The PDK used here is IHP SG13G2 with a modified .lib file: the timing, capacitance and power values were changed, while the .lef, .gds and wire RC files are unchanged. All results below are for the modified .lib, and differ from what the original PDK gives.

**src/rtl/dmi_responder_pkg.sv**
```systemverilog
// -----------------------------------------------------------------------------
// dm package: shared DMI payload types, op encodings, response codes,
// debug-module register addresses and the responder FSM state type.
// Imported by dmi_responder and dmi_resp_regfile.
// -----------------------------------------------------------------------------
package dm;

    localparam int unsigned DmiAddrW = 7;
    localparam int unsigned DmiDataW = 32;
    localparam int unsigned DmiOpW   = 2;
    localparam int unsigned DmiRespW = 2;

    // DMI request payload
    typedef struct packed {
        logic [DmiAddrW-1:0] addr;
        logic [DmiOpW-1:0]   op;
        logic [DmiDataW-1:0] data;
    } dmi_req_t;

    // DMI response payload
    typedef struct packed {
        logic [DmiDataW-1:0] data;
        logic [DmiRespW-1:0] resp;
    } dmi_resp_t;

    // Op encodings; the remaining code (3) is handled like a nop
    localparam logic [DmiOpW-1:0] DTM_NOP   = 2'h0;
    localparam logic [DmiOpW-1:0] DTM_READ  = 2'h1;
    localparam logic [DmiOpW-1:0] DTM_WRITE = 2'h2;

    // Response codes
    localparam logic [DmiRespW-1:0] DTM_SUCCESS = 2'h0;
    localparam logic [DmiRespW-1:0] DTM_FAILED  = 2'h2;
    localparam logic [DmiRespW-1:0] DTM_BUSY    = 2'h3;

    // Register address map
    localparam logic [DmiAddrW-1:0] ADDR_DATA0     = 7'h04;
    localparam logic [DmiAddrW-1:0] ADDR_DMCONTROL = 7'h10;
    localparam logic [DmiAddrW-1:0] ADDR_DMSTATUS  = 7'h11;

    // Responder FSM states
    typedef enum logic [1:0] {
        IDLE   = 2'd0,
        ACCESS = 2'd1,
        RESP   = 2'd2
    } dmi_state_e;

endpackage : dm

```
**src/rtl/dmi_resp_regfile.sv**
```systemverilog
// -----------------------------------------------------------------------------
// dmi_resp_regfile: debug-module register storage and address decode.
//   clk, rst    : clock, synchronous active-high reset (clears all storage)
//   we          : commit strobe for a write access
//   wr_op       : current access is a write (used for error decode)
//   addr, wdata : access address and write data
//   rdata_c     : read data for addr (0 when unmapped)
//   hit_c       : addr is a mapped register
//   err_c       : access would fail (unmapped, or write to dmstatus)
//   dmactive    : dmcontrol bit 0
//   haltreq     : dmcontrol bit 31
// -----------------------------------------------------------------------------
module dmi_resp_regfile
    import dm::*;
#(
    parameter int unsigned NrDataRegs  = 4,
    parameter logic [31:0] DmstatusVal = 32'h0000_0082
) (
    input  logic                clk,
    input  logic                rst,
    input  logic                we,
    input  logic                wr_op,
    input  logic [DmiAddrW-1:0] addr,
    input  logic [DmiDataW-1:0] wdata,
    output logic [DmiDataW-1:0] rdata_c,
    output logic                hit_c,
    output logic                err_c,
    output logic                dmactive,
    output logic                haltreq
);

    logic [DmiDataW-1:0] data_q [NrDataRegs];
    logic                dmactive_q;
    logic                haltreq_q;

    // Read decode
    always_comb begin
        rdata_c = '0;
        hit_c   = 1'b0;
        for (int i = 0; i < int'(NrDataRegs); i++) begin
            if (addr == DmiAddrW'(32'(ADDR_DATA0) + i)) begin
                hit_c   = 1'b1;
                rdata_c = data_q[i];
            end
        end
        if (addr == ADDR_DMCONTROL) begin
            hit_c   = 1'b1;
            rdata_c = {haltreq_q, 30'd0, dmactive_q};
        end
        if (addr == ADDR_DMSTATUS) begin
            hit_c   = 1'b1;
            rdata_c = DmstatusVal;
        end
        err_c = !hit_c || (wr_op && (addr == ADDR_DMSTATUS));
    end

    // Storage; writes to dmstatus or unmapped addresses simply match nothing
    always_ff @(posedge clk) begin
        if (rst) begin
            for (int i = 0; i < int'(NrDataRegs); i++) begin
                data_q[i] <= '0;
            end
            dmactive_q <= 1'b0;
            haltreq_q  <= 1'b0;
        end else if (we) begin
            for (int i = 0; i < int'(NrDataRegs); i++) begin
                if (addr == DmiAddrW'(32'(ADDR_DATA0) + i)) begin
                    data_q[i] <= wdata;
                end
            end
            if (addr == ADDR_DMCONTROL) begin
                dmactive_q <= wdata[0];
                haltreq_q  <= wdata[31];
            end
        end
    end

    assign dmactive = dmactive_q;
    assign haltreq  = haltreq_q;

endmodule : dmi_resp_regfile

```
**src/rtl/dmi_responder.sv**
```systemverilog
// -----------------------------------------------------------------------------
// dmi_responder: DMI request/response handshake and access FSM in front of the
// debug-module register file.
//   clk_i, rst_i       : clock, synchronous active-high reset
//   dmi_clear_i        : flush any in-flight transaction
//   dmi_req_i / dmi_req_valid_i / dmi_req_ready_o    : request channel
//   dmi_resp_o / dmi_resp_valid_o / dmi_resp_ready_i : response channel
//   dmactive_o, haltreq_o : dmcontrol bit 0 / bit 31
// Optional feature macro: DMI_RESP_ERR_EN -- when defined, unmapped accesses,
// writes to dmstatus and op=3 respond with the failed code.
// -----------------------------------------------------------------------------
module dmi_responder
    import dm::*;
#(
    parameter int unsigned NrDataRegs  = 4,
    parameter logic [31:0] DmstatusVal = 32'h0000_0082
) (
    input  logic      clk_i,
    input  logic      rst_i,
    input  logic      dmi_clear_i,
    input  dmi_req_t  dmi_req_i,
    input  logic      dmi_req_valid_i,
    output logic      dmi_req_ready_o,
    output dmi_resp_t dmi_resp_o,
    output logic      dmi_resp_valid_o,
    input  logic      dmi_resp_ready_i,
    output logic      dmactive_o,
    output logic      haltreq_o
);

`ifdef DMI_RESP_ERR_EN
    localparam bit ErrEn = 1'b1;
`else
    localparam bit ErrEn = 1'b0;
`endif

    dmi_state_e state_q, state_d;
    dmi_req_t   req_q, req_d;
    dmi_resp_t  resp_q, resp_d;
    logic       resp_valid_q, resp_valid_d;
    logic       req_ready_q, req_ready_d;
    logic       regs_we_c;

    logic [DmiDataW-1:0] rdata_c;
    logic                hit_c;
    logic                err_c;

    dmi_resp_regfile #(
        .NrDataRegs  (NrDataRegs),
        .DmstatusVal (DmstatusVal)
    ) u_regfile (
        .clk      (clk_i),
        .rst      (rst_i),
        .we       (regs_we_c),
        .wr_op    (req_q.op == DTM_WRITE),
        .addr     (req_q.addr),
        .wdata    (req_q.data),
        .rdata_c  (rdata_c),
        .hit_c    (hit_c),
        .err_c    (err_c),
        .dmactive (dmactive_o),
        .haltreq  (haltreq_o)
    );

    // State and output registers
    always_ff @(posedge clk_i) begin
        if (rst_i) begin
            state_q      <= IDLE;
            req_q        <= '0;
            resp_q       <= '0;
            resp_valid_q <= 1'b0;
            req_ready_q  <= 1'b1;
        end else begin
            state_q      <= state_d;
            req_q        <= req_d;
            resp_q       <= resp_d;
            resp_valid_q <= resp_valid_d;
            req_ready_q  <= req_ready_d;
        end
    end

    // Next-state, access decode and response formation
    always_comb begin
        state_d   = state_q;
        req_d     = req_q;
        resp_d    = resp_q;
        regs_we_c = 1'b0;

        unique case (state_q)
            IDLE: begin
                if (dmi_req_valid_i && !dmi_clear_i) begin
                    req_d   = dmi_req_i;
                    state_d = ACCESS;
                end
            end
            ACCESS: begin
                resp_d = '0;
                case (req_q.op)
                    DTM_READ: begin
                        resp_d.data = rdata_c;
                        resp_d.resp = (ErrEn && !hit_c) ? DTM_FAILED : DTM_SUCCESS;
                    end
                    DTM_WRITE: begin
                        regs_we_c   = 1'b1;
                        resp_d.resp = (ErrEn && err_c) ? DTM_FAILED : DTM_SUCCESS;
                    end
                    DTM_NOP: begin
                        resp_d.resp = DTM_SUCCESS;
                    end
                    default: begin
                        resp_d.resp = ErrEn ? DTM_FAILED : DTM_SUCCESS;
                    end
                endcase
                state_d = RESP;
            end
            RESP: begin
                if (dmi_resp_ready_i) begin
                    state_d = IDLE;
                end
            end
            default: begin
                state_d = IDLE;
            end
        endcase

        // Flush: abandon the transaction, suppress any pending commit
        if (dmi_clear_i) begin
            state_d   = IDLE;
            resp_d    = '0;
            regs_we_c = 1'b0;
        end

        resp_valid_d = (state_d == RESP);
        req_ready_d  = (state_d == IDLE);
    end

    // Ready is additionally masked while a flush is requested
    assign dmi_req_ready_o  = req_ready_q && !dmi_clear_i;
    assign dmi_resp_o       = resp_q;
    assign dmi_resp_valid_o = resp_valid_q;

endmodule : dmi_responder
```
**config.mk**
```make
export PLATFORM = ihp-sg13g2
export DESIGN_NAME = dmi_responder
export DESIGN_NICKNAME = d
export VERILOG_FILES = /design/src/rtl/dmi_responder_pkg.sv /design/src/rtl/dmi_resp_regfile.sv /design/src/rtl/dmi_responder.sv
export SDC_FILE = /design/constraint.sdc
export NUM_CORES = 1
export LEC_CHECK = 0
export BUFFER_PORTS_ARGS = -buffer_cell sg13g2_buf_1
export CAP_MARGIN = 10
export CORE_MARGIN = 22
export CORE_UTILIZATION = 45
export CTS_CLUSTER_DIAMETER = 150
export DETAILED_ROUTE_END_ITERATION = 12
export GPL_TIMING_DRIVEN = 0
export HOLD_SLACK_MARGIN = 0.02
export LIB_FILES = /design/modified/sg13g2_stdcell_typ_1p20V_25C.lib
export PLACE_DENSITY = 0.66
export SLEW_MARGIN = 20
export SYNTH_ARGS = -nofsm -noshare
export SYNTH_HDL_FRONTEND = slang
export SYNTH_SLANG_ARGS = --single-unit
```
**constraint.sdc**
```tcl
create_clock -name clk_i -period 5.6 [get_ports clk_i]
set_input_delay 0.84 -clock clk_i [delete_from_list [all_inputs] [get_ports clk_i]]
set_output_delay 0.84 -clock clk_i [all_outputs]
set_load 0.02 [all_outputs]
```
**ihp-sg13g2_excerpts/config.mk**
```make
# Some lines of ihp-sg13g2/config.mk
# A value set with ?= is a default, which the design's own settings replace.
export DONT_USE_CELLS += \
sg13g2_lgcp_1 \
sg13g2_sighold \
sg13g2_slgcp_1 \
sg13g2_dfrbp_2
export CORE_MARGIN ?= 17.5
export PLACE_DENSITY ?= 0.65
export MIN_ROUTING_LAYER    ?= Metal2
export MAX_ROUTING_LAYER    ?= Metal5
```
**ihp-sg13g2_excerpts/tech.lef**
```lef
# Some lines of ihp-sg13g2/lef/sg13g2_tech.lef
LAYER Metal2
  TYPE ROUTING ;
  DIRECTION VERTICAL ;
  PITCH 0.48 ;
  WIDTH 0.20 ;
END Metal2
LAYER Metal3
  TYPE ROUTING ;
  DIRECTION HORIZONTAL ;
  PITCH 0.42 ;
  WIDTH 0.20 ;
END Metal3
LAYER Metal4
  TYPE ROUTING ;
  DIRECTION VERTICAL ;
  PITCH 0.48 ;
  WIDTH 0.20 ;
END Metal4
LAYER Metal5
  TYPE ROUTING ;
  DIRECTION HORIZONTAL ;
  PITCH 0.42 ;
  WIDTH 0.20 ;
END Metal5
# Some lines of ihp-sg13g2/lef/sg13g2_stdcell.lef
SITE CoreSite
  CLASS CORE ;
  SIZE 0.48 BY 3.78 ;
END CoreSite
```
**ihp-sg13g2_excerpts/setRC.tcl**
```tcl
# Some lines of ihp-sg13g2/setRC.tcl
# Resistance in kohm and capacitance in pF, per um of wire. Final timing uses extracted values instead.
set_layer_rc -layer Metal2 -resistance 2.53519E-03 -capacitance 1.69121E-04
set_layer_rc -layer Metal3 -resistance 1.54329E-03 -capacitance 1.82832E-04
set_layer_rc -layer Metal4 -resistance 6.31424E-04 -capacitance 1.66454E-04
set_layer_rc -layer Metal5 -resistance 6.84051E-04 -capacitance 8.57431E-05
set_wire_rc -signal -resistance 2.07259E-03 -capacitance 1.73072E-04
set_wire_rc -clock -resistance 2.48603E-03 -capacitance 1.44812E-04
```
**ihp-sg13g2_excerpts/modified/cells.lib**
```liberty
/* modified .lib (not the original values) */
/* An excerpt, not the whole library; the values are the modified ones that the flow read. Cells:
   for some kinds of gate, the type with the most instances after synthesis. It also covers part of
   the worst setup path after synthesis. Delay tables are given for some arcs of that path, cut to
   the rows and columns near its slews and loads. Where several tables fit an arc's edges, the
   slowest sets its delay; tables that set no delay on this path are left out. The other tables are
   samples, cut to their first index points. Other cells, attributes and tables are omitted. */
/* /design/modified/sg13g2_stdcell_typ_1p20V_25C.lib (modified) */
library (sg13g2_stdcell_typ_1p20V_25C) {
  delay_model : table_lookup;
  capacitive_load_unit (1,pf);
  leakage_power_unit : "1pW";
  time_unit : "1ns";
  voltage_unit : "1V";
  input_threshold_pct_fall : 50;
  input_threshold_pct_rise : 50;
  nom_voltage : 1.2;
  output_threshold_pct_fall : 50;
  output_threshold_pct_rise : 50;
  slew_lower_threshold_pct_fall : 20;
  slew_lower_threshold_pct_rise : 20;
  slew_upper_threshold_pct_fall : 80;
  slew_upper_threshold_pct_rise : 80;
  power_lut_template (POWER_7x7ds1) {
    variable_1 : input_transition_time;
    variable_2 : total_output_net_capacitance;
  }
  lu_table_template (TIMING_DELAY_7x7ds1) {
    variable_1 : input_net_transition;
    variable_2 : total_output_net_capacitance;
  }
  power_lut_template (passive_POWER_7x1ds1) {
    variable_1 : input_transition_time;
  }
  cell (sg13g2_a21oi_1) {
    area : 9.072;
    cell_leakage_power : 89.2921;
    pin (Y) {
      direction : "output";
      function : "!((A1*A2)+B1)";
      max_capacitance : 0.3;
      timing () {
        related_pin : "A1";
        timing_sense : negative_unate;
        timing_type : combinational;
        cell_rise (TIMING_DELAY_7x7ds1) {
          index_1 ("0.0186, 0.0966");
          index_2 ("0.001, 0.0234, 0.039");
          values ( \
            "0.0572304, 0.218018, 0.327858", \
            "0.0886303, 0.257618, 0.367975" \
          );
        }
      }
    }
    pin (A1) {
      direction : "input";
      capacitance : 0.0030742;
    }
    pin (A2) {
      direction : "input";
      capacitance : 0.00311048;
    }
    pin (B1) {
      direction : "input";
      capacitance : 0.00293586;
    }
  }
  cell (sg13g2_and3_1) {
    area : 12.7008;
    cell_leakage_power : 212.66;
    pin (X) {
      direction : "output";
      function : "(A*B*C)";
      max_capacitance : 0.3;
      timing () {
        related_pin : "A";
        timing_sense : positive_unate;
        timing_type : combinational;
        cell_rise (TIMING_DELAY_7x7ds1) {
          index_1 ("0.0186, 0.0966, 0.174");
          index_2 ("0.001, 0.0234");
          values ( \
            "0.174407, 0.321086", \
            "0.236098, 0.383767", \
            "0.281007, 0.431654" \
          );
        }
      }
    }
    pin (A) {
      direction : "input";
      capacitance : 0.00266251;
    }
    pin (B) {
      direction : "input";
      capacitance : 0.00264013;
    }
    pin (C) {
      direction : "input";
      capacitance : 0.0026486;
    }
  }
  cell (sg13g2_buf_1) {
    area : 7.2576;
    cell_leakage_power : 145.618;
    pin (X) {
      direction : "output";
      function : "A";
      max_capacitance : 0.3;
    }
    pin (A) {
      direction : "input";
      capacitance : 0.00190125;
    }
  }
  cell (sg13g2_buf_16) {
    area : 45.36;
    pin (X) {
      direction : "output";
      function : "A";
      max_capacitance : 4.8;
      timing () {
        related_pin : "A";
        timing_sense : positive_unate;
        timing_type : combinational;
        cell_rise (TIMING_DELAY_7x7ds1) {
          index_1 ("0.0186, 0.0966, 0.174");
          index_2 ("0.001, 0.3744");
          values ( \
            "0.0968274, 0.2248", \
            "0.161945, 0.291982", \
            "0.204185, 0.33771" \
          );
        }
      }
    }
    pin (A) {
      direction : "input";
      capacitance : 0.0143219;
    }
  }
  cell (sg13g2_dfrbpq_1) {
    area : 48.9888;
    cell_leakage_power : 536.042;
    pin (Q) {
      direction : "output";
      function : "IQ";
      max_capacitance : 0.3;
      timing () {
        related_pin : "CLK";
        timing_sense : non_unate;
        timing_type : rising_edge;
        cell_rise (TIMING_DELAY_7x7ds1) {
          index_1 ("0.0186, 0.0966");
          index_2 ("0.001, 0.0234");
          values ( \
            "0.251662, 0.356705", \
            "0.312152, 0.41812" \
          );
        }
      }
    }
    pin (CLK) {
      direction : "input";
      capacitance : 0.00240962;
      internal_power () {
        rise_power (passive_POWER_7x1ds1) {
          index_1 ("0.0186, 0.0966");
          values ( \
            "0.0132562, 0.0127926" \
          );
        }
      }
    }
    pin (D) {
      direction : "input";
      capacitance : 0.00123507;
    }
    pin (RESET_B) {
      direction : "input";
      capacitance : 0.00442539;
    }
    ff (IQ,IQN) {
      clear : "RESET_B'";
      clocked_on : "CLK";
      next_state : "D";
    }
  }
  cell (sg13g2_inv_1) {
    area : 5.4432;
    cell_leakage_power : 88.2045;
    pin (Y) {
      direction : "output";
      function : "!(A)";
      max_capacitance : 0.3;
      timing () {
        related_pin : "A";
        timing_sense : negative_unate;
        timing_type : combinational;
        cell_rise (TIMING_DELAY_7x7ds1) {
          index_1 ("0.0186, 0.0966");
          index_2 ("0.001, 0.0234, 0.039");
          values ( \
            "0.0333148, 0.137533, 0.207582", \
            "0.0645301, 0.206354, 0.279194" \
          );
        }
      }
    }
    pin (A) {
      direction : "input";
      capacitance : 0.00260938;
    }
  }
  cell (sg13g2_mux2_1) {
    area : 18.144;
    cell_leakage_power : 246.339;
    pin (X) {
      direction : "output";
      function : "(!S*A0)+(S*A1)";
      max_capacitance : 0.3;
      timing () {
        related_pin : "S";
        timing_sense : negative_unate;
        timing_type : combinational;
        when : "(A0 * !A1)";
        cell_fall (TIMING_DELAY_7x7ds1) {
          index_1 ("0.0186, 0.0966");
          index_2 ("0.001, 0.0234, 0.039");
          values ( \
            "0.218999, 0.323401, 0.380481", \
            "0.271747, 0.376035, 0.433309" \
          );
        }
      }
      internal_power () {
        related_pin : "S";
        rise_power (POWER_7x7ds1) {
          index_1 ("0.0186, 0.0966, 0.174");
          index_2 ("0.001, 0.0234, 0.039");
          values ( \
            "0.00989368, 0.0103085, 0.0103385", \
            "0.00979412, 0.0101879, 0.0102516", \
            "0.00976011, 0.0100768, 0.0101439" \
          );
        }
      }
    }
    pin (A0) {
      direction : "input";
      capacitance : 0.00305861;
    }
    pin (A1) {
      direction : "input";
      capacitance : 0.00317307;
    }
    pin (S) {
      direction : "input";
      capacitance : 0.00555534;
    }
  }
  cell (sg13g2_nand2_1) {
    area : 7.2576;
    cell_leakage_power : 97.4947;
    pin (Y) {
      direction : "output";
      function : "!(A*B)";
      max_capacitance : 0.3;
    }
    pin (A) {
      direction : "input";
      capacitance : 0.00291479;
    }
    pin (B) {
      direction : "input";
      capacitance : 0.0030079;
    }
  }
  cell (sg13g2_nand3_1) {
    area : 9.072;
    pin (Y) {
      direction : "output";
      function : "!(A*B*C)";
      max_capacitance : 0.3;
      timing () {
        related_pin : "B";
        timing_sense : negative_unate;
        timing_type : combinational;
        cell_fall (TIMING_DELAY_7x7ds1) {
          index_1 ("0.0966, 0.174");
          index_2 ("0.001, 0.0234");
          values ( \
            "0.12133, 0.341289", \
            "0.147548, 0.389555" \
          );
        }
      }
    }
    pin (A) {
      direction : "input";
      capacitance : 0.00290857;
    }
    pin (B) {
      direction : "input";
      capacitance : 0.00303958;
    }
    pin (C) {
      direction : "input";
      capacitance : 0.00300896;
    }
  }
  cell (sg13g2_nor2b_1) {
    area : 9.072;
    cell_leakage_power : 151.099;
    pin (Y) {
      direction : "output";
      function : "!(A+!B_N)";
      max_capacitance : 0.3;
      internal_power () {
        related_pin : "B_N";
        rise_power (POWER_7x7ds1) {
          index_1 ("0.0186, 0.0966, 0.174");
          index_2 ("0.001, 0.0234");
          values ( \
            "0.00401657, 0.00417054", \
            "0.00392486, 0.00412194", \
            "0.00389416, 0.00407518" \
          );
        }
      }
    }
    pin (A) {
      direction : "input";
      capacitance : 0.0026896;
    }
    pin (B_N) {
      direction : "input";
      capacitance : 0.00208466;
    }
  }
  cell (sg13g2_nor4_2) {
    area : 21.7728;
    pin (Y) {
      direction : "output";
      function : "!(A+B+C+D)";
      max_capacitance : 0.6;
      timing () {
        related_pin : "D";
        timing_sense : negative_unate;
        timing_type : combinational;
        cell_rise (TIMING_DELAY_7x7ds1) {
          index_1 ("0.174, 0.3294, 0.6408");
          index_2 ("0.001, 0.0468");
          values ( \
            "0.156615, 0.589254", \
            "0.194113, 0.675585", \
            "0.249151, 0.829935" \
          );
        }
      }
    }
    pin (A) {
      direction : "input";
      capacitance : 0.00529817;
    }
    pin (B) {
      direction : "input";
      capacitance : 0.00525979;
    }
    pin (C) {
      direction : "input";
      capacitance : 0.0052183;
    }
    pin (D) {
      direction : "input";
      capacitance : 0.00509125;
    }
  }
  cell (sg13g2_o21ai_1) {
    area : 9.072;
    cell_leakage_power : 101.312;
    pin (Y) {
      direction : "output";
      function : "!((A1+A2)*B1)";
      max_capacitance : 0.3;
      timing () {
        related_pin : "A1";
        timing_sense : negative_unate;
        timing_type : combinational;
        cell_rise (TIMING_DELAY_7x7ds1) {
          index_1 ("0.0186, 0.0966, 0.174");
          index_2 ("0.001, 0.0234, 0.039");
          values ( \
            "0.0721888, 0.241517, 0.357463", \
            "0.102976, 0.276515, 0.392766", \
            "0.122995, 0.306466, 0.423143" \
          );
        }
      }
    }
    pin (A1) {
      direction : "input";
      capacitance : 0.00316926;
    }
    pin (A2) {
      direction : "input";
      capacitance : 0.00314016;
    }
    pin (B1) {
      direction : "input";
      capacitance : 0.00301705;
    }
  }
  cell (sg13g2_or3_1) {
    area : 12.7008;
    cell_leakage_power : 130.458;
    pin (X) {
      direction : "output";
      function : "(A+B+C)";
      max_capacitance : 0.3;
      timing () {
        related_pin : "A";
        timing_sense : positive_unate;
        timing_type : combinational;
        cell_rise (TIMING_DELAY_7x7ds1) {
          index_1 ("0.0186, 0.0966");
          index_2 ("0.001, 0.0234");
          values ( \
            "0.0916701, 0.18772", \
            "0.149728, 0.246337" \
          );
        }
      }
    }
    pin (A) {
      direction : "input";
      capacitance : 0.0025164;
    }
    pin (B) {
      direction : "input";
      capacitance : 0.0024518;
    }
    pin (C) {
      direction : "input";
      capacitance : 0.00233099;
    }
  }
  cell (sg13g2_tiehi) {
    area : 7.2576;
    cell_leakage_power : 78.3892;
    pin (L_HI) {
      direction : "output";
      function : "1";
    }
  }
}
```
The following results are with the modified .lib, not the original.
Word level (Yosys, flattened, before mapping)

Memory sizes are Yosys's and may differ from the RTL's.
Cells that the tools add are included.

Register bits: 79
RAM bits: 128
Input bits: 46
Output and inout bits: 38
Word-level logic and storage cells: 69
Memories kept: 1

Memories:

| name             | depth | width | read ports | clocked after memory_dff | write ports | RTL line               | RTL |
|---|---|---|---|---|---|---|---|
| u_regfile.data_q | 4     | 32    | 4          | 0                        | 4           | dmi_resp_regfile.sv:32 | `logic [DmiDataW-1:0] data_q [NrDataRegs];` |

Equality and inequality tests: 11
Muxes and demuxes: 36
Bitwise logic cells: 4
Reductions and logical operators: 8

Operators with widths:

| cell                                                | count |
|---|---|
| 2-to-1 mux 32 bit                                   | 11 |
| equality test 7 x 3 -> 1 bit, second input constant | 4 |
| 2-to-1 mux 1 bit                                    | 21 |
| equality test 7 x 5 -> 1 bit, second input constant | 2 |
| equality test 2 bit, second input constant          | 3 |
| 2-to-1 mux 2 bit                                    | 3 |
| case mux 2 bit (3 select lines)                     | 1 |
| equality test 2 x 1 -> 1 bit, second input constant | 2 |
| zero test 2 bit                                     | 2 |
| OR 1 bit                                            | 4 |
| AND reduction 2 bit                                 | 2 |
| logical AND 1 bit                                   | 2 |
| OR reduction 2 bit                                  | 1 |
| zero test 1 bit                                     | 1 |

Logic depth before layout (Yosys ltp)

Depth after elaboration: 8
Gate-level depth with buffers: 7

Cells and area by module

A second synthesis with hierarchy kept.

Cells, all modules: 1,023
Area, all modules: 18,944.0 um2

Modules (own cells, without submodules):

| module           | times used | cells each | area an instance (um2) | seq. area each (um2) |
|---|---|---|---|---|
| dmi_resp_regfile | 1          | 681        | 12,522.8               | 6,368.5 |
| dmi_responder    | 1          | 342        | 6,421.2                | 3,723.1 |

Worst setup path before layout

OpenSTA, ideal clock, no wires.

Kind: in2reg
From: input dmi_clear_i
To: memory u_regfile.data_q[0][10]
Library setup time: 207 ps
Arrival: 2,327 ps
Path slack: 3,066 ps
Cell stages on the path: 7
Cells stage by stage: buf_4 > nor2_2 > nand3_1 > nor4_2 > buf_8 > buf_16 > mux2_1

RTL lines:

| element            | RTL line               | RTL |
|---|---|---|
| start: declaration | dmi_responder.sv:20    | `input logic dmi_clear_i,` |
| end: declaration   | dmi_resp_regfile.sv:32 |  |

Worst setup path in the final report

From: input rst_i
To: register req_q[12] (netlist name)

RTL lines:

| element                | RTL line            | RTL |
|---|---|---|
| start: declaration     | dmi_responder.sv:19 | `input logic rst_i,` |
| end signal: assignment | dmi_responder.sv:75 | `req_q <= req_d;` |
| end: declaration       | dmi_responder.sv:38 | `dmi_req_t req_q, req_d;` |

No word-level cell between the ends.

Cells and area after synthesis, for the excerpt's cell types

Instances and area:

| cell                          | count | total area (um2) |
|---|---|---|
| dfrbpq_1                      | 206   | 10,091.7 |
| mux2_1                        | 156   | 2,830.5 |
| nor2b_1                       | 134   | 1,215.6 |
| nand2_1                       | 114   | 827.4 |
| buf_1                         | 83    | 602.4 |
| a21oi_1                       | 45    | 408.2 |
| nand3_1                       | 39    | 353.8 |
| buf_16                        | 13    | 589.7 |
| and3_1                        | 5     | 63.5 |
| nor4_2                        | 4     | 87.1 |
| inv_1                         | 4     | 21.8 |
| o21ai_1                       | 3     | 27.2 |
| or3_1                         | 2     | 25.4 |
| tiehi                         | 1     | 7.3 |
| types not in the excerpt (19) | 131   | 1,590.1 |
| total                         | 940   | 18,741.7 |

Cell delays on the worst setup path before layout

OpenSTA, ideal clock, no wires.

Kind: in2reg
Arrival at the input port: 0.8400 ns

Arc by arc:

| cell    | pins   | transitions  | slew at the input (ns) | fanout | load capacitance (pF) | arc delay (ns) | arrival at the output (ns) |
|---|---|---|---|---|---|---|---|
| buf_4   | A to X | fall to fall | 0.0000                 | 6      | 0.0201                | 0.1154         | 0.9554 |
| nor2_2  | A to Y | fall to rise | 0.0514                 | 6      | 0.0174                | 0.1503         | 1.1057 |
| nand3_1 | B to Y | rise to fall | 0.1356                 | 4      | 0.0170                | 0.2993         | 1.4050 |
| nor4_2  | D to Y | fall to rise | 0.2645                 | 1      | 0.0073                | 0.2420         | 1.6471 |
| buf_8   | A to X | rise to rise | 0.2290                 | 5      | 0.0549                | 0.2652         | 1.9123 |
| buf_16  | A to X | rise to rise | 0.0845                 | 10     | 0.0561                | 0.1710         | 2.0832 |
| mux2_1  | S to X | rise to fall | 0.0530                 | 1      | 0.0012                | 0.2434         | 2.3267 |

Arrival: 2.3267 ns
Data required time: 5.3926 ns
Path slack: 3.0660 ns

The following results are with the modified .lib, not the original.
==> flow_results.org <==
** Run status
- Outcome :: finished, final reports clean

** STA
- Final critical-path required period :: 3.78 ns
- Worst slew slack as a fraction of its limit :: 72.6%
- Final-report hold violation count :: 0
- In the finished design, the share of the clock period the worst path needs comes to 67.5%.
- At the pin with the least slew margin, the transition time is 0.686 ns.
- Max-slew violation count :: 0
- Pins over their fanout limit :: 0
- Final Skew :: 0.0154 ns
- Setup violations remaining at the end of the flow were counted as 0.
- Summed over all failing endpoints, the final setup total negative slack is 0 ns.
- Setup repair after global routing missed its margin :: false
- Maximum operating frequency :: 0.264 GHz

** Cells and area
- In the final design database the tool counted 1374 nets.
- Share of final-layout standard cells stronger than drive strength 1 :: 5.79%
- The finished cells cover 22700 µm².
- From synthesis to final layout, the design area changed by 21.2%.
- Inserted Diodes :: 0
- Measured on the finished design, the core utilization comes to 55.6%.
- The layout has 2197 filler cells.

** Worst setup path
- Traced cell by cell, the critical path runs through buf_1 -> buf_2 -> buf_1 -> buf_1 -> buf_1 -> buf_2 -> buf_1 -> buf_1 -> buf_1 -> a21oi_1.
- Of all nets on the critical path, the largest fanout is 8.
- STA classifies the critical path endpoint as a flop.
- The setup check on the worst reg-to-reg path leaves a slack of 2.09 ns.
- Slowest CP cell :: buf_1
- For this run, the slowest stage of the critical path takes 0.51 ns.
- The worst register-to-register path begins at req_q[40].
- STA classifies the critical path startpoint as a primary input.
- Cell type with the highest occurrence count on the critical path :: buf_1
- Path depth of the worst reg2reg path :: 9
- Worst reg2reg endpoint :: u_regfile.data_q[2][24]
- Data on the critical path is required at its endpoint by 5.91 ns.
- Endpoint arrival time on the critical path :: 4.10 ns
- The number of buffers and inverters on the critical path is 9.
- WS Path Type :: in2reg
- Cell family with most CP delay :: buffers and inverters

** Detailed routing
- In this run, the number of DRC markers left after iteration 0 of detailed routing was 348.
- Summed over all nets, wire length on Metal3 after detailed routing comes to 18900 µm.
- Detailed-routed wire length on Metal4 :: 1280 µm
- After detailed routing, the average wire length per cell comes to 31.1 µm.
- Number of vias in the routed layout :: 7527
- DRC violation count after routing :: 0
- Wires add up to 41400 µm.
- Top metal layer carrying routed signals :: Metal5
- For this block, wires on Metal2 add up to 21100 µm.
- Once detail routing completed, the nets flagged for antenna violations numbered 0.
- DR vias/cell :: 5.66
- The first detailed-routing pass ran for 4 iterations.

** Synthesis
- Summing the areas of all xor and xnor instances in the mapped netlist gives 0% of the synthesized area.
- Post-synth top cells :: 206 x dfrbpq_1, 156 x mux2_1, 134 x nor2b_1, 114 x nand2_1, 83 x buf_1
- The cell area that synthesis handed to floorplanning was 18700 µm².
- Yosys warning total :: 1
- Fraction of synthesized cell area taken by the top area cell type :: 53.8%
- By instance count, the leading cell after synthesis is dfrbpq_1.
- Cells after synthesis :: 940
- The number of different library cells used by synthesis comes to 33.
- Post-synthesis average cell area :: 19.9 µm²
- Of the synthesized area, sequential elements account for 53.8%.
- Primary FF master, synth :: dfrbpq_1
- Top area cells in the synthesized netlist :: dfrbpq_1 54%, mux2_1 15%, nor2b_1 6.5%
- After synthesis, the largest family of logic cells by area is simple AND/OR/NAND/NOR gates.
- The synthesized netlist devotes 4.16% of its cell area to compound gates.
- The portion of synthesized area spent on multiplexers is 15.8%.
- Counting flops and latches in the post-synthesis netlist gives 206.
- Summed over all instances, the cell type with the most area after synthesis is dfrbpq_1.
- Simple-gate share of the synthesized area :: 18.2%

** Hold path
- Classification of the worst-slack hold path :: reg2reg
- The worst hold path passes through 2 cells.
- End point of the worst hold path :: req_q[37]
- Hold Path Origin :: req_q[37]

** Placed design
- Cell area after placement :: 21300 µm²
- Detailed placement finished with a half-perimeter wire length of 32600 µm.
- In this run the tool buffered the top-level ports with 80 buffer cells.
- Routability Congestion :: 0.492

** Clock network
- Clock tree synthesis found a total of 206 sinks.
- Quantity of gates resized following cts :: 0
- The clock passes through at most 3 buffers.
- CTS placed an instance of buf_8 at the clock tree root.
- Clock-pin slew was measured on the worst setup and hold paths at 0.05 ns.
- For this design, the CTS-stage hold fixing added 0 buffers.
- TritonCTS buffer count :: 31
- Number of buffers inserted by post-CTS setup repair :: 0
- TritonCTS built the clock tree.
- At the later pin of the worst-skew pair, clock insertion delay measures 0.55 ns.
- CTS built an H-tree with a depth of 2.

** Run
- The tool flagged a number of max-cap violations equal to 0.

** Die
- Tap cells :: 0
- In this run the horizontal extent of the chip is 248 µm.
- Area of the placeable core :: 40900 µm²
- Area of the die :: 61500 µm²
- In this run the core area contains 53 standard-cell rows.
- Number of primary I/O pins :: 84
- Initial core utilization :: 45.9%
- The floorplan step set the die height to 248 µm.

** GRT
- Remaining global-route overflow :: 0
- The via count of the first global-routing pass is 7999.
- Entering global routing, the biggest net connects 9 pins.
- Across every metal layer, demand over resource in global routing totals 8.88%.
- The initial antenna violation count was 0.
- Wire length of the first global-routing pass :: 61000 µm

** Power and ir drop
- The clock network is responsible for 37.5% of the overall power.
- Maximum vdd drop :: 0.00205 V
- Of the total power, combinational logic draws 3.3%.
- The analysis attributes to net switching a power of 0.000482 W.
- Fraction of power consumed by sequential logic :: 59.2%
- Internal power comes to 0.00356 W.
- Power Density :: 178 nW/µm²
- Switch share :: 11.9%
- Leakage power of the design :: 1650 nW
worst register-to-register path, stage by stage (launching register included):
cell,delay (ns)
dfrbpq_1,0.30
nor3_1,0.25
buf_2,0.29
buf_1,0.34
nand2_1,0.38
nor4_2,0.29
buf_8,0.29
buf_16,0.18
buf_1,0.55
mux2_1,0.45
layout make-up:
cell class,count,area (µm²),share of cell area (%)
flip-flops and latches,206,10100,44.4
plain buffers,116,1450,6.39
clock inverters,1,7.26,0.0320
tie cells,208,1510,6.65
clock buffers,33,1390,6.11
inverters,4,21.8,0.0959
multi-input cells,612,7160,31.5
repair buffers,149,1080,4.76
worst max-delay path by stage:
stage / end / slack, ns / start / depth (start not counted)
6_report: req_q[12] / 1.82 / rst_i / 10
3_5_place_dp: req_q[7] / 1.20 / rst_i / 10
4_1_cts: req_q[7] / 1.79 / rst_i / 10
2_1_floorplan: u_regfile.data_q[0][10] / 3.07 / dmi_clear_i / 7
5_1_grt: req_q[12] / 1.51 / rst_i / 10
3_3_place_gp: req_q[34] / 2.44 / rst_i / 6
metal layers:
| layer | track usage [%] | vias up |
|---|---|---|
| Metal1 | - | 3937 |
| Metal2 | 21.5 | 3455 |
| Metal3 | 14.7 | 128 |
| Metal4 | 0 | 7 |
| Metal5 | 0 | - |
sequential cells by signal, summed over array words and instances, names as in the netlist:
register,count
req_q,41
state_q,1
dmi_resp_valid_o,1
dmi_resp_o,32
u_regfile.dmactive,1
u_regfile.data_q,128
req_ready_q,1
u_regfile.haltreq,1
cell families after synthesis:
group           Yosys count
buf+inv                 120
mux                     161
flops                   206
other cells               2
simple gates            372
compound gates           79
power by group through the flow:
stage / clock network, W / logic [W] / registers [W]
2_1_floorplan: 0 / 0.0000745 / 0.00243
5_1_grt: 0.00157 / 0.000150 / 0.00240
3_5_place_dp: 0 / 0.000133 / 0.00243
6_report: 0.00152 / 0.000134 / 0.00240
3_3_place_gp: 0 / 0.000118 / 0.00243
4_1_cts: 0.00152 / 0.000133 / 0.00240
per-stage QoR:
step           total power, W  cells  hold slack (ns)  setup WS, ns
6_report              0.00405   1329            0.499          1.82
5_1_grt               0.00412   1329            0.510          1.51
4_1_cts               0.00405   1329            0.500          1.79
3_5_place_dp          0.00257   1295            0.479          1.20
3_3_place_gp          0.00255   1226            0.460          2.44
2_1_floorplan         0.00251   1146            0.444          3.07
placed cells by master, fill, tap and decap left out:
cell      count
buf_1       232
dfrbpq_1    206
tiehi       206
mux2_1      156
nor2b_1     134
nand2_1     114
a21oi_1      45
buf_16       41
nand3_1      39
a22oi_1      29
nand3b_1     29
nand4_1      29
buf_2        14
buf_8        10
and3_1        5
and2_1        5
inv_1         4
nor4_2        4
nor2_1        3
mux2_2        3
o21ai_1       3
nand2b_1      2
a221oi_1      2
or3_1         2
mux4_1        2
tielo         2
buf_4         1
nor2b_2       1
nor2_2        1
nor3_1        1
or4_1         1
or4_2         1
nor4_1        1
inv_2         1
Power figures use the tool's default switching activity.
